## src/rtl/pueo_beam_pkg.sv

```systemverilog
// pueo_beam_pkg
//   Shared definitions for the beam-mask Wishbone loader: loader and access
//   engine state encodings, mask register offsets, the update-request bit
//   position, the beam count and the error codes reported on err_code_o.
package pueo_beam_pkg;

   localparam int NBEAMS     = 48;
   localparam int UPDATE_BIT = 31;

   // Byte offsets of the two mask registers from the block base address.
   localparam logic [3:0] MASK_REG_0 = 4'h8;
   localparam logic [3:0] MASK_REG_1 = 4'hC;

   localparam logic [1:0] ERR_NONE     = 2'b00;
   localparam logic [1:0] ERR_BUS      = 2'b01;  // wb_err_i or retries exhausted
   localparam logic [1:0] ERR_TIMEOUT  = 2'b10;
   localparam logic [1:0] ERR_MISMATCH = 2'b11;

   typedef enum logic [2:0] {
      ST_IDLE,
      ST_WR0,
      ST_GAP,
      ST_WR1,
      ST_RD0,
      ST_RD1,
      ST_DONE
   } loader_state_t;

   typedef enum logic [1:0] {
      ACC_IDLE,
      ACC_BUS,
      ACC_REISSUE
   } access_state_t;

endpackage

```

## src/rtl/wb_single_access.sv

```systemverilog
// wb_single_access
//   Performs one Wishbone read or write, including timeout and retry
//   handling. Bus controls are registered and come up on the edge that
//   samples start.
//
//   Handshake: start is sampled only while the engine is idle and launches
//   one access with the we/adr/dat presented in that cycle. done is a
//   one-cycle strobe, high in the same cycle as the terminating bus response
//   (or timeout), with status and rdata valid alongside it. The bus
//   controls drop on the following edge, so a start issued in the next
//   cycle yields exactly one idle bus cycle between accesses.
//
// Ports
//   clk, rst             clock, asynchronous active-high reset
//   start, we, adr, dat  access request
//   done, rdata, status  access completion (status uses ERR_* codes)
//   bus_*                Wishbone initiator side
module wb_single_access
   import pueo_beam_pkg::*;
#(
   parameter logic [7:0] TIMEOUT   = 8'd255,
   parameter int         MAX_RETRY = 3
) (
   input  logic        clk,
   input  logic        rst,
   input  logic        start,
   input  logic        we,
   input  logic [14:0] adr,
   input  logic [31:0] dat,
   output logic        done,
   output logic [31:0] rdata,
   output logic [1:0]  status,
   output logic        bus_cyc,
   output logic        bus_stb,
   output logic        bus_we,
   output logic [14:0] bus_adr,
   output logic [31:0] bus_wdat,
   input  logic [31:0] bus_rdat,
   input  logic        bus_ack,
   input  logic        bus_err,
   input  logic        bus_rty
);

   localparam logic [7:0] RETRY_LIMIT = 8'(MAX_RETRY);

   access_state_t state;
   logic [7:0]    tcnt;
   logic [7:0]    rcnt;
   logic          l_we;
   logic [31:0]   l_dat;
   logic          reissue;

   assign rdata = bus_rdat;

   // Termination decode; err beats rty beats ack. Timeout only fires when
   // no response is present in the same cycle.
   always_comb begin
      done    = 1'b0;
      status  = ERR_NONE;
      reissue = 1'b0;
      if (state == ACC_BUS) begin
         if (bus_err) begin
            done   = 1'b1;
            status = ERR_BUS;
         end else if (bus_rty) begin
            if (rcnt != RETRY_LIMIT) begin
               reissue = 1'b1;
            end else begin
               done   = 1'b1;
               status = ERR_BUS;
            end
         end else if (bus_ack) begin
            done = 1'b1;
         end else if ((tcnt + 8'd1) == TIMEOUT) begin
            done   = 1'b1;
            status = ERR_TIMEOUT;
         end
      end
   end

   always_ff @(posedge clk or posedge rst) begin
      if (rst) begin
         state    <= ACC_IDLE;
         tcnt     <= 8'd0;
         rcnt     <= 8'd0;
         l_we     <= 1'b0;
         l_dat    <= 32'd0;
         bus_cyc  <= 1'b0;
         bus_stb  <= 1'b0;
         bus_we   <= 1'b0;
         bus_adr  <= 15'd0;
         bus_wdat <= 32'd0;
      end else begin
         case (state)
            ACC_IDLE: begin
               if (start) begin
                  l_we     <= we;
                  l_dat    <= we ? dat : 32'd0;
                  bus_cyc  <= 1'b1;
                  bus_stb  <= 1'b1;
                  bus_we   <= we;
                  bus_adr  <= adr;
                  bus_wdat <= we ? dat : 32'd0;
                  tcnt     <= 8'd0;
                  rcnt     <= 8'd0;
                  state    <= ACC_BUS;
               end
            end
            ACC_BUS: begin
               if (done || reissue) begin
                  bus_cyc  <= 1'b0;
                  bus_stb  <= 1'b0;
                  bus_we   <= 1'b0;
                  bus_wdat <= 32'd0;
                  if (reissue) begin
                     rcnt  <= rcnt + 8'd1;
                     state <= ACC_REISSUE;
                  end else begin
                     state <= ACC_IDLE;
                  end
               end else begin
                  tcnt <= tcnt + 8'd1;
               end
            end
            ACC_REISSUE: begin
               // One idle cycle has elapsed; repeat the same access with a
               // fresh timeout window. The address register was left intact.
               bus_cyc  <= 1'b1;
               bus_stb  <= 1'b1;
               bus_we   <= l_we;
               bus_wdat <= l_dat;
               tcnt     <= 8'd0;
               state    <= ACC_BUS;
            end
            default: state <= ACC_IDLE;
         endcase
      end
   end

endmodule

```

## src/rtl/beam_mask_wb_loader.sv

```systemverilog
// beam_mask_wb_loader
//   Loads a 48-bit beam mask into a remote register block over Wishbone:
//   low 18 bits to BASE_ADDR+8 (no update), then the high 30 bits to
//   BASE_ADDR+'hC with bit 31 set to request the atomic mask update.
//   Optional readback of both registers is enabled by defining the macro
//   BEAM_LOADER_READBACK_EN; without it the sequence ends after the second
//   write and a mismatch code is never produced.
//
// Ports
//   wb_clk_i, wb_rst_i      clock, asynchronous active-high reset
//   load_i, mask_i          start request and mask (captured on acceptance)
//   busy_o, done_o          sequence active, one-cycle end pulse
//   err_o, err_code_o       sticky error flag and code (cleared by next load)
//   wb_*_o / wb_*_i         Wishbone initiator interface
module beam_mask_wb_loader
   import pueo_beam_pkg::*;
#(
   parameter logic [14:0] BASE_ADDR = 15'h2000,
   parameter logic [7:0]  TIMEOUT   = 8'd255,
   parameter int          MAX_RETRY = 3
) (
   input  logic              wb_clk_i,
   input  logic              wb_rst_i,
   input  logic              load_i,
   input  logic [NBEAMS-1:0] mask_i,
   output logic              busy_o,
   output logic              done_o,
   output logic              err_o,
   output logic [1:0]        err_code_o,
   output logic              wb_cyc_o,
   output logic              wb_stb_o,
   output logic              wb_we_o,
   output logic [14:0]       wb_adr_o,
   output logic [31:0]       wb_dat_o,
   output logic [3:0]        wb_sel_o,
   input  logic [31:0]       wb_dat_i,
   input  logic              wb_ack_i,
   input  logic              wb_err_i,
   input  logic              wb_rty_i
);

`ifdef BEAM_LOADER_READBACK_EN
   localparam bit READBACK = 1'b1;
`else
   localparam bit READBACK = 1'b0;
`endif

   localparam logic [14:0] ADR_REG0 = BASE_ADDR + {11'd0, MASK_REG_0};
   localparam logic [14:0] ADR_REG1 = BASE_ADDR + {11'd0, MASK_REG_1};

   loader_state_t     state;
   logic [NBEAMS-1:0] mask_q;
   logic              rd_phase;  // GAP precedes RD1 rather than WR1
   logic              issue_q;   // first cycle of RD0, launches the read
   logic              mism_q;    // RD0 comparison result
   logic              err_q;
   logic [1:0]        code_q;

   logic              accept;
   logic              acc_start;
   logic              acc_we;
   logic [14:0]       acc_adr;
   logic [31:0]       acc_dat;
   logic              acc_done;
   logic [31:0]       acc_rdata;
   logic [1:0]        acc_status;
   logic [31:0]       wr1_data;
   logic              fin;
   logic [1:0]        fin_code;

   assign accept     = (state == ST_IDLE) && load_i;
   assign wb_sel_o   = 4'hF;
   // Acceptance clears the error report in the accepting cycle itself.
   assign err_o      = err_q && !accept;
   assign err_code_o = accept ? ERR_NONE : code_q;

   always_comb begin
      wr1_data                = {2'b00, mask_q[NBEAMS-1:18]};
      wr1_data[UPDATE_BIT]    = 1'b1;
   end

   // Access launch. WR0 starts straight from the load (mask_i is used since
   // mask_q is only written on this edge); later accesses start from GAP or
   // the first RD0 cycle, which is the single idle bus cycle between them.
   always_comb begin
      acc_start = 1'b0;
      acc_we    = 1'b0;
      acc_adr   = ADR_REG0;
      acc_dat   = 32'd0;
      if (accept) begin
         acc_start = 1'b1;
         acc_we    = 1'b1;
         acc_dat   = {14'd0, mask_i[17:0]};
      end else if (state == ST_GAP) begin
         acc_start = 1'b1;
         acc_adr   = ADR_REG1;
         if (!rd_phase) begin
            acc_we  = 1'b1;
            acc_dat = wr1_data;
         end
      end else if ((state == ST_RD0) && issue_q) begin
         acc_start = 1'b1;
      end
   end

   // Decide whether the current access ends the sequence, and with what code.
   always_comb begin
      fin      = 1'b0;
      fin_code = ERR_NONE;
      if (acc_done) begin
         if (acc_status != ERR_NONE) begin
            fin      = 1'b1;
            fin_code = acc_status;
         end else begin
            case (state)
               ST_WR1: fin = !READBACK;
               ST_RD1: begin
                  fin = 1'b1;
                  if (mism_q ||
                      ((acc_rdata & 32'h3FFF_FFFF) != {2'b00, mask_q[NBEAMS-1:18]}))
                     fin_code = ERR_MISMATCH;
               end
               default: fin = 1'b0;
            endcase
         end
      end
   end

   always_ff @(posedge wb_clk_i or posedge wb_rst_i) begin
      if (wb_rst_i) begin
         state    <= ST_IDLE;
         mask_q   <= {NBEAMS{1'b1}};
         rd_phase <= 1'b0;
         issue_q  <= 1'b0;
         mism_q   <= 1'b0;
         busy_o   <= 1'b0;
         done_o   <= 1'b0;
         err_q    <= 1'b0;
         code_q   <= ERR_NONE;
      end else begin
         done_o  <= 1'b0;
         issue_q <= 1'b0;
         case (state)
            ST_IDLE: begin
               if (load_i) begin
                  mask_q   <= mask_i;
                  err_q    <= 1'b0;
                  code_q   <= ERR_NONE;
                  busy_o   <= 1'b1;
                  rd_phase <= 1'b0;
                  mism_q   <= 1'b0;
                  state    <= ST_WR0;
               end
            end
            ST_WR0: if (acc_done) state <= ST_GAP;
            ST_GAP: state <= rd_phase ? ST_RD1 : ST_WR1;
            ST_WR1: begin
               if (acc_done) begin
                  state   <= ST_RD0;
                  issue_q <= 1'b1;
               end
            end
            ST_RD0: begin
               if (acc_done) begin
                  mism_q   <= (acc_rdata & 32'h0003_FFFF) != {14'd0, mask_q[17:0]};
                  rd_phase <= 1'b1;
                  state    <= ST_GAP;
               end
            end
            ST_RD1: state <= state;
            ST_DONE: begin
               busy_o <= 1'b0;
               state  <= ST_IDLE;
            end
            default: state <= ST_IDLE;
         endcase
         // Sequence end (success or any error) overrides the step above.
         if (fin) begin
            state  <= ST_DONE;
            done_o <= 1'b1;
            err_q  <= (fin_code != ERR_NONE);
            code_q <= fin_code;
         end
      end
   end

   wb_single_access #(
      .TIMEOUT  (TIMEOUT),
      .MAX_RETRY(MAX_RETRY)
   ) u_access (
      .clk     (wb_clk_i),
      .rst     (wb_rst_i),
      .start   (acc_start),
      .we      (acc_we),
      .adr     (acc_adr),
      .dat     (acc_dat),
      .done    (acc_done),
      .rdata   (acc_rdata),
      .status  (acc_status),
      .bus_cyc (wb_cyc_o),
      .bus_stb (wb_stb_o),
      .bus_we  (wb_we_o),
      .bus_adr (wb_adr_o),
      .bus_wdat(wb_dat_o),
      .bus_rdat(wb_dat_i),
      .bus_ack (wb_ack_i),
      .bus_err (wb_err_i),
      .bus_rty (wb_rty_i)
   );

endmodule

```

## config.mk

```make
export PLATFORM = ihp-sg13g2
export DESIGN_NAME = beam_mask_wb_loader
export DESIGN_NICKNAME = d
export VERILOG_FILES = /design/src/rtl/pueo_beam_pkg.sv /design/src/rtl/wb_single_access.sv /design/src/rtl/beam_mask_wb_loader.sv
export SDC_FILE = /design/constraint.sdc
export NUM_CORES = 1
export LEC_CHECK = 0
export BUFFER_PORTS_ARGS = -buffer_cell sg13g2_buf_1
export CAP_MARGIN = 20
export CORE_ASPECT_RATIO = 1.4
export CORE_MARGIN = 20
export CORE_UTILIZATION = 45
export CTS_BUF_LIST = sg13g2_buf_8 sg13g2_buf_16
export CTS_CLUSTER_SIZE = 8
export DETAILED_ROUTE_END_ITERATION = 8
export PLACE_DENSITY = 0.75
export SYNTH_ARGS = -nofsm -noshare
export SYNTH_HDL_FRONTEND = slang
export SYNTH_SLANG_ARGS = --single-unit
```

## constraint.sdc

```tcl
create_clock -name wb_clk_i -period 3.5 [get_ports wb_clk_i]
set_clock_uncertainty 0.2 [all_clocks]
set_input_delay 0.35 -clock wb_clk_i [delete_from_list [all_inputs] [get_ports wb_clk_i]]
set_output_delay 0.35 -clock wb_clk_i [all_outputs]
set_load 0.02 [all_outputs]
```

==> results by group <==
GRT
  – Busiest grt layer: Metal2
  – Metal2 Usage GRT: 0.245
  – Global-route wire length before repair: ~45000 um
  – Largest net degree at the start of global routing: 17
  – Initial antenna violation count: 0
  – Vias in the first global route: 6346
  – Total grt overflow: 0
  – GR Util Metal4: 0.00467
  – Metal3 Use GR: 0.126
  – Tot GR Track Use: 0.0904

Detailed routing
  – DRC violations left: 0
  – Vias: roughly 6300
  – Final ANT Viol Nets: 0
  – DR WL/cell: approximately 29 um
  – Drt first pass iters: 5
  – Routed vias/inst: 6.14
  – Drt total wl: just under 30000 um
  – DRT iter0 DRCs: 354

Floorplan
  – Die area: 44300 um^2
  – Die H: between 200 and 250 um
  – Ports: 145
  – Starting Density: 0.462
  – Num tapcells: 0
  – # rows: 52
  – Die width: 184 um
  – Core ar.: 28200 um^2

Timing
  – Worst-Margin Slew: 0.444 ns
  – Slew Limit Headroom: 0.823
  – Final Critical Period: 2.06 ns
  – Crit share post-route: 0.588
  – Final hold vios: 0
  – RSZ-0062 raised after global routing: no
  – Worst hold slack: between 0.005 and 0.006 ns
  – Final setup TNS: 0 ns
  – Fmax: 0.486 GHz
  – Final Slew Violations: 0
  – Final setup fails: 0
  – Max-fanout violation count: 1

Clock network
  – Htree depth: 5
  – Worst-Skew Late Latency: 0.37 ns
  – Clock slew at reported path FFs: 0.03 ns
  – CTS root buf: buf_8
  – TritonCTS buffer count: 49
  – CTS sink count: 144
  – Clk buf depth: 3
  – TritonCTS clock tree: built

Layout
  – Layout area overhead: 24.9%
  – Final Non-Filler Cells: 1034
  – Diodes inserted: 0
  – Nets@finish: around 1100
  – Share of cells above drive strength 1: 0.0571
  – Core Util, Final: 0.577

Yosys
  – Seq/Total Area, Yosys: 0.542
  – YS warnings: 1
  – Synthesized area: 13000 um^2
  – Unique masters post-synth: 34
  – Syn avg cell area: 16.8 um^2
  – Main synth FF type: dfrbpq_1
  – #FFs+latches synth: 144
  – Gate Count Post-Synth: 775

Placement
  – Dpl cells: 922
  – IO Port Bufs: 125
  – GP Congestion: 0.566
  – DPL Wire Length: 22300 um

Power and ir drop
  – Power Dens Cells: 399 nW/um^2
  – Leakage: 854 nW
  – Final Total Pwr: 6.49 mW
  – VDD IR-drop max: 4540 uV

Status
  – Failing checks: fanout limit
  – Status: finished, violations left

Job
  – Max_cap viols: 0

Worst hold path
  – Hold WC Path Type: primary input to flip-flop

Worst setup path
  – CP arrival: 2.10 ns
  – Worst-path maximum fanout: 7
  – Crit path kind: flip-flop to flip-flop
  – Req. time, crit path: approximately 3.6 ns
  – Startpoint Class: flip-flop
  – CP Capture Type: flip-flop
==> registers in the layout (all words and copies together) (netlist names), 3 cells and up <==
signal,cells
mask_q,48
u_access.bus_wdat,31
u_access.tcnt,8
u_access.rcnt,8
u_access.l_dat,31
state,3
==> stage by stage <==
| stage | area, um^2 | worst slack, ns |
|---|---|---|
| final | 16300 | 1.44 |
| after global routing | 16300 | 1.26 |
| after CTS | 16300 | 1.44 |
| after detailed placement | 13900 | 1.35 |
| after global placement | 13900 | 1.37 |
| after floorplan | 13100 | 0.286 |
==> worst max-delay path: stages, from the launching register on <==
cell and delay (ns):
dfrbpq_1 0.23, buf_1 0.17, inv_1 0.12, nand2_1 0.18, or2_1 0.21, buf_1 0.19, buf_1 0.16, buf_1 0.14
buf_1 0.16, nor3_1 0.06, a21o_1 0.11
==> layout make-up <==
| type | count | area, um^2 |
|---|---|---|
| flip-flops and latches | 144 | 7050 |
| tie cells | 17 | 123 |
| clock buffers | 49 | 1500 |
| repair buffers | 250 | 2240 |
| fillers | 1513 | 11900 |
| multi-input cells | 514 | 5020 |
| clock inverters | 16 | 87.1 |
| inverters | 44 | 240 |
==> cell usage after synthesis, drive strengths merged, types with 6 or more instances <==
cell type    n  area [um^2]
nand4       12          131
nor4        13          163
nor3        22          214
a21oi       49          445
nand2b      10         90.7
o21ai       95          862
buf         71          699
inv         44          240
a22oi       32          347
or2         23          209
and2         6         56.2
dfrbpq     144         7050
xnor2       23          334
nor2b        7         70.8
nor2        53          385
a21o        41          521
nand3        8         72.6
nand2       87          639
xor2        25          363
==> placed cells by master (no fill, tap or decap), types with 12 or more instances in the layout <==
cell and count:
a21o_1 41, o21ai_1 95, buf_1 202, nand2_1 85, buf_16 16, nand4_1 12, or2_1 23, a22oi_1 32
xor2_1 25, xnor2_1 23, inv_1 60, dlygate4sd3_1 47, buf_8 33, dfrbpq_1 144, tielo 13, nor2_1 53
a21oi_1 49, nor3_1 20
==> kinds of logic after synthesis <==
group / count (synthesis) / share of synthesized area
multiplexers: 1 / 0.00139
other: 2 / 0.00111
XOR/XNOR: 48 / 0.0535
buffers and inverters: 115 / 0.0720
flip-flops: 144 / 0.542
AND/OR/NAND/NOR: 246 / 0.161
AO/OA/AOI/OAI: 219 / 0.169
==> per-layer routing <==
metal	routed length, um	share of wire
Metal2	16600	0.56
Metal3	11900	0.40
Metal4	1290	0.043
Metal5	0	0
==> repair_timing <==
| item | 4_1_cts | 5_1_grt |
|---|---|---|
| resized for setup | 0 | 0 |
| setup buffers | 0 | 0 |
| hold buffers | 47 | 0 |
| endpoints found under the hold margin | 47 | 0 |
==> where the power goes <==
group | internal (mW) | total [mW] | switching (mW)
sequential | 3.03 | 3.32 | 0.287
clock | 1.37 | 1.97 | 0.600
combinational | 0.497 | 1.21 | 0.712
==> final timing paths <==
path,depth (start not counted),slack [ns],start,to
hold reg to reg,2,0.08,u_access.bus_wdat[29],u_access.bus_wdat[29]
setup reg to reg,10,1.44,u_access.state[0],u_access.l_dat[22]
hold / removal,2,0.006,mask_i[35],mask_q[35]
setup / recovery,10,1.44,u_access.state[0],u_access.l_dat[22]
min in group asynchronous,2,0.15,wb_rst_i,mask_q[2]
max in group asynchronous,6,2.02,wb_rst_i,err_q
No activity file was read; power rests on OpenSTA's default activity.
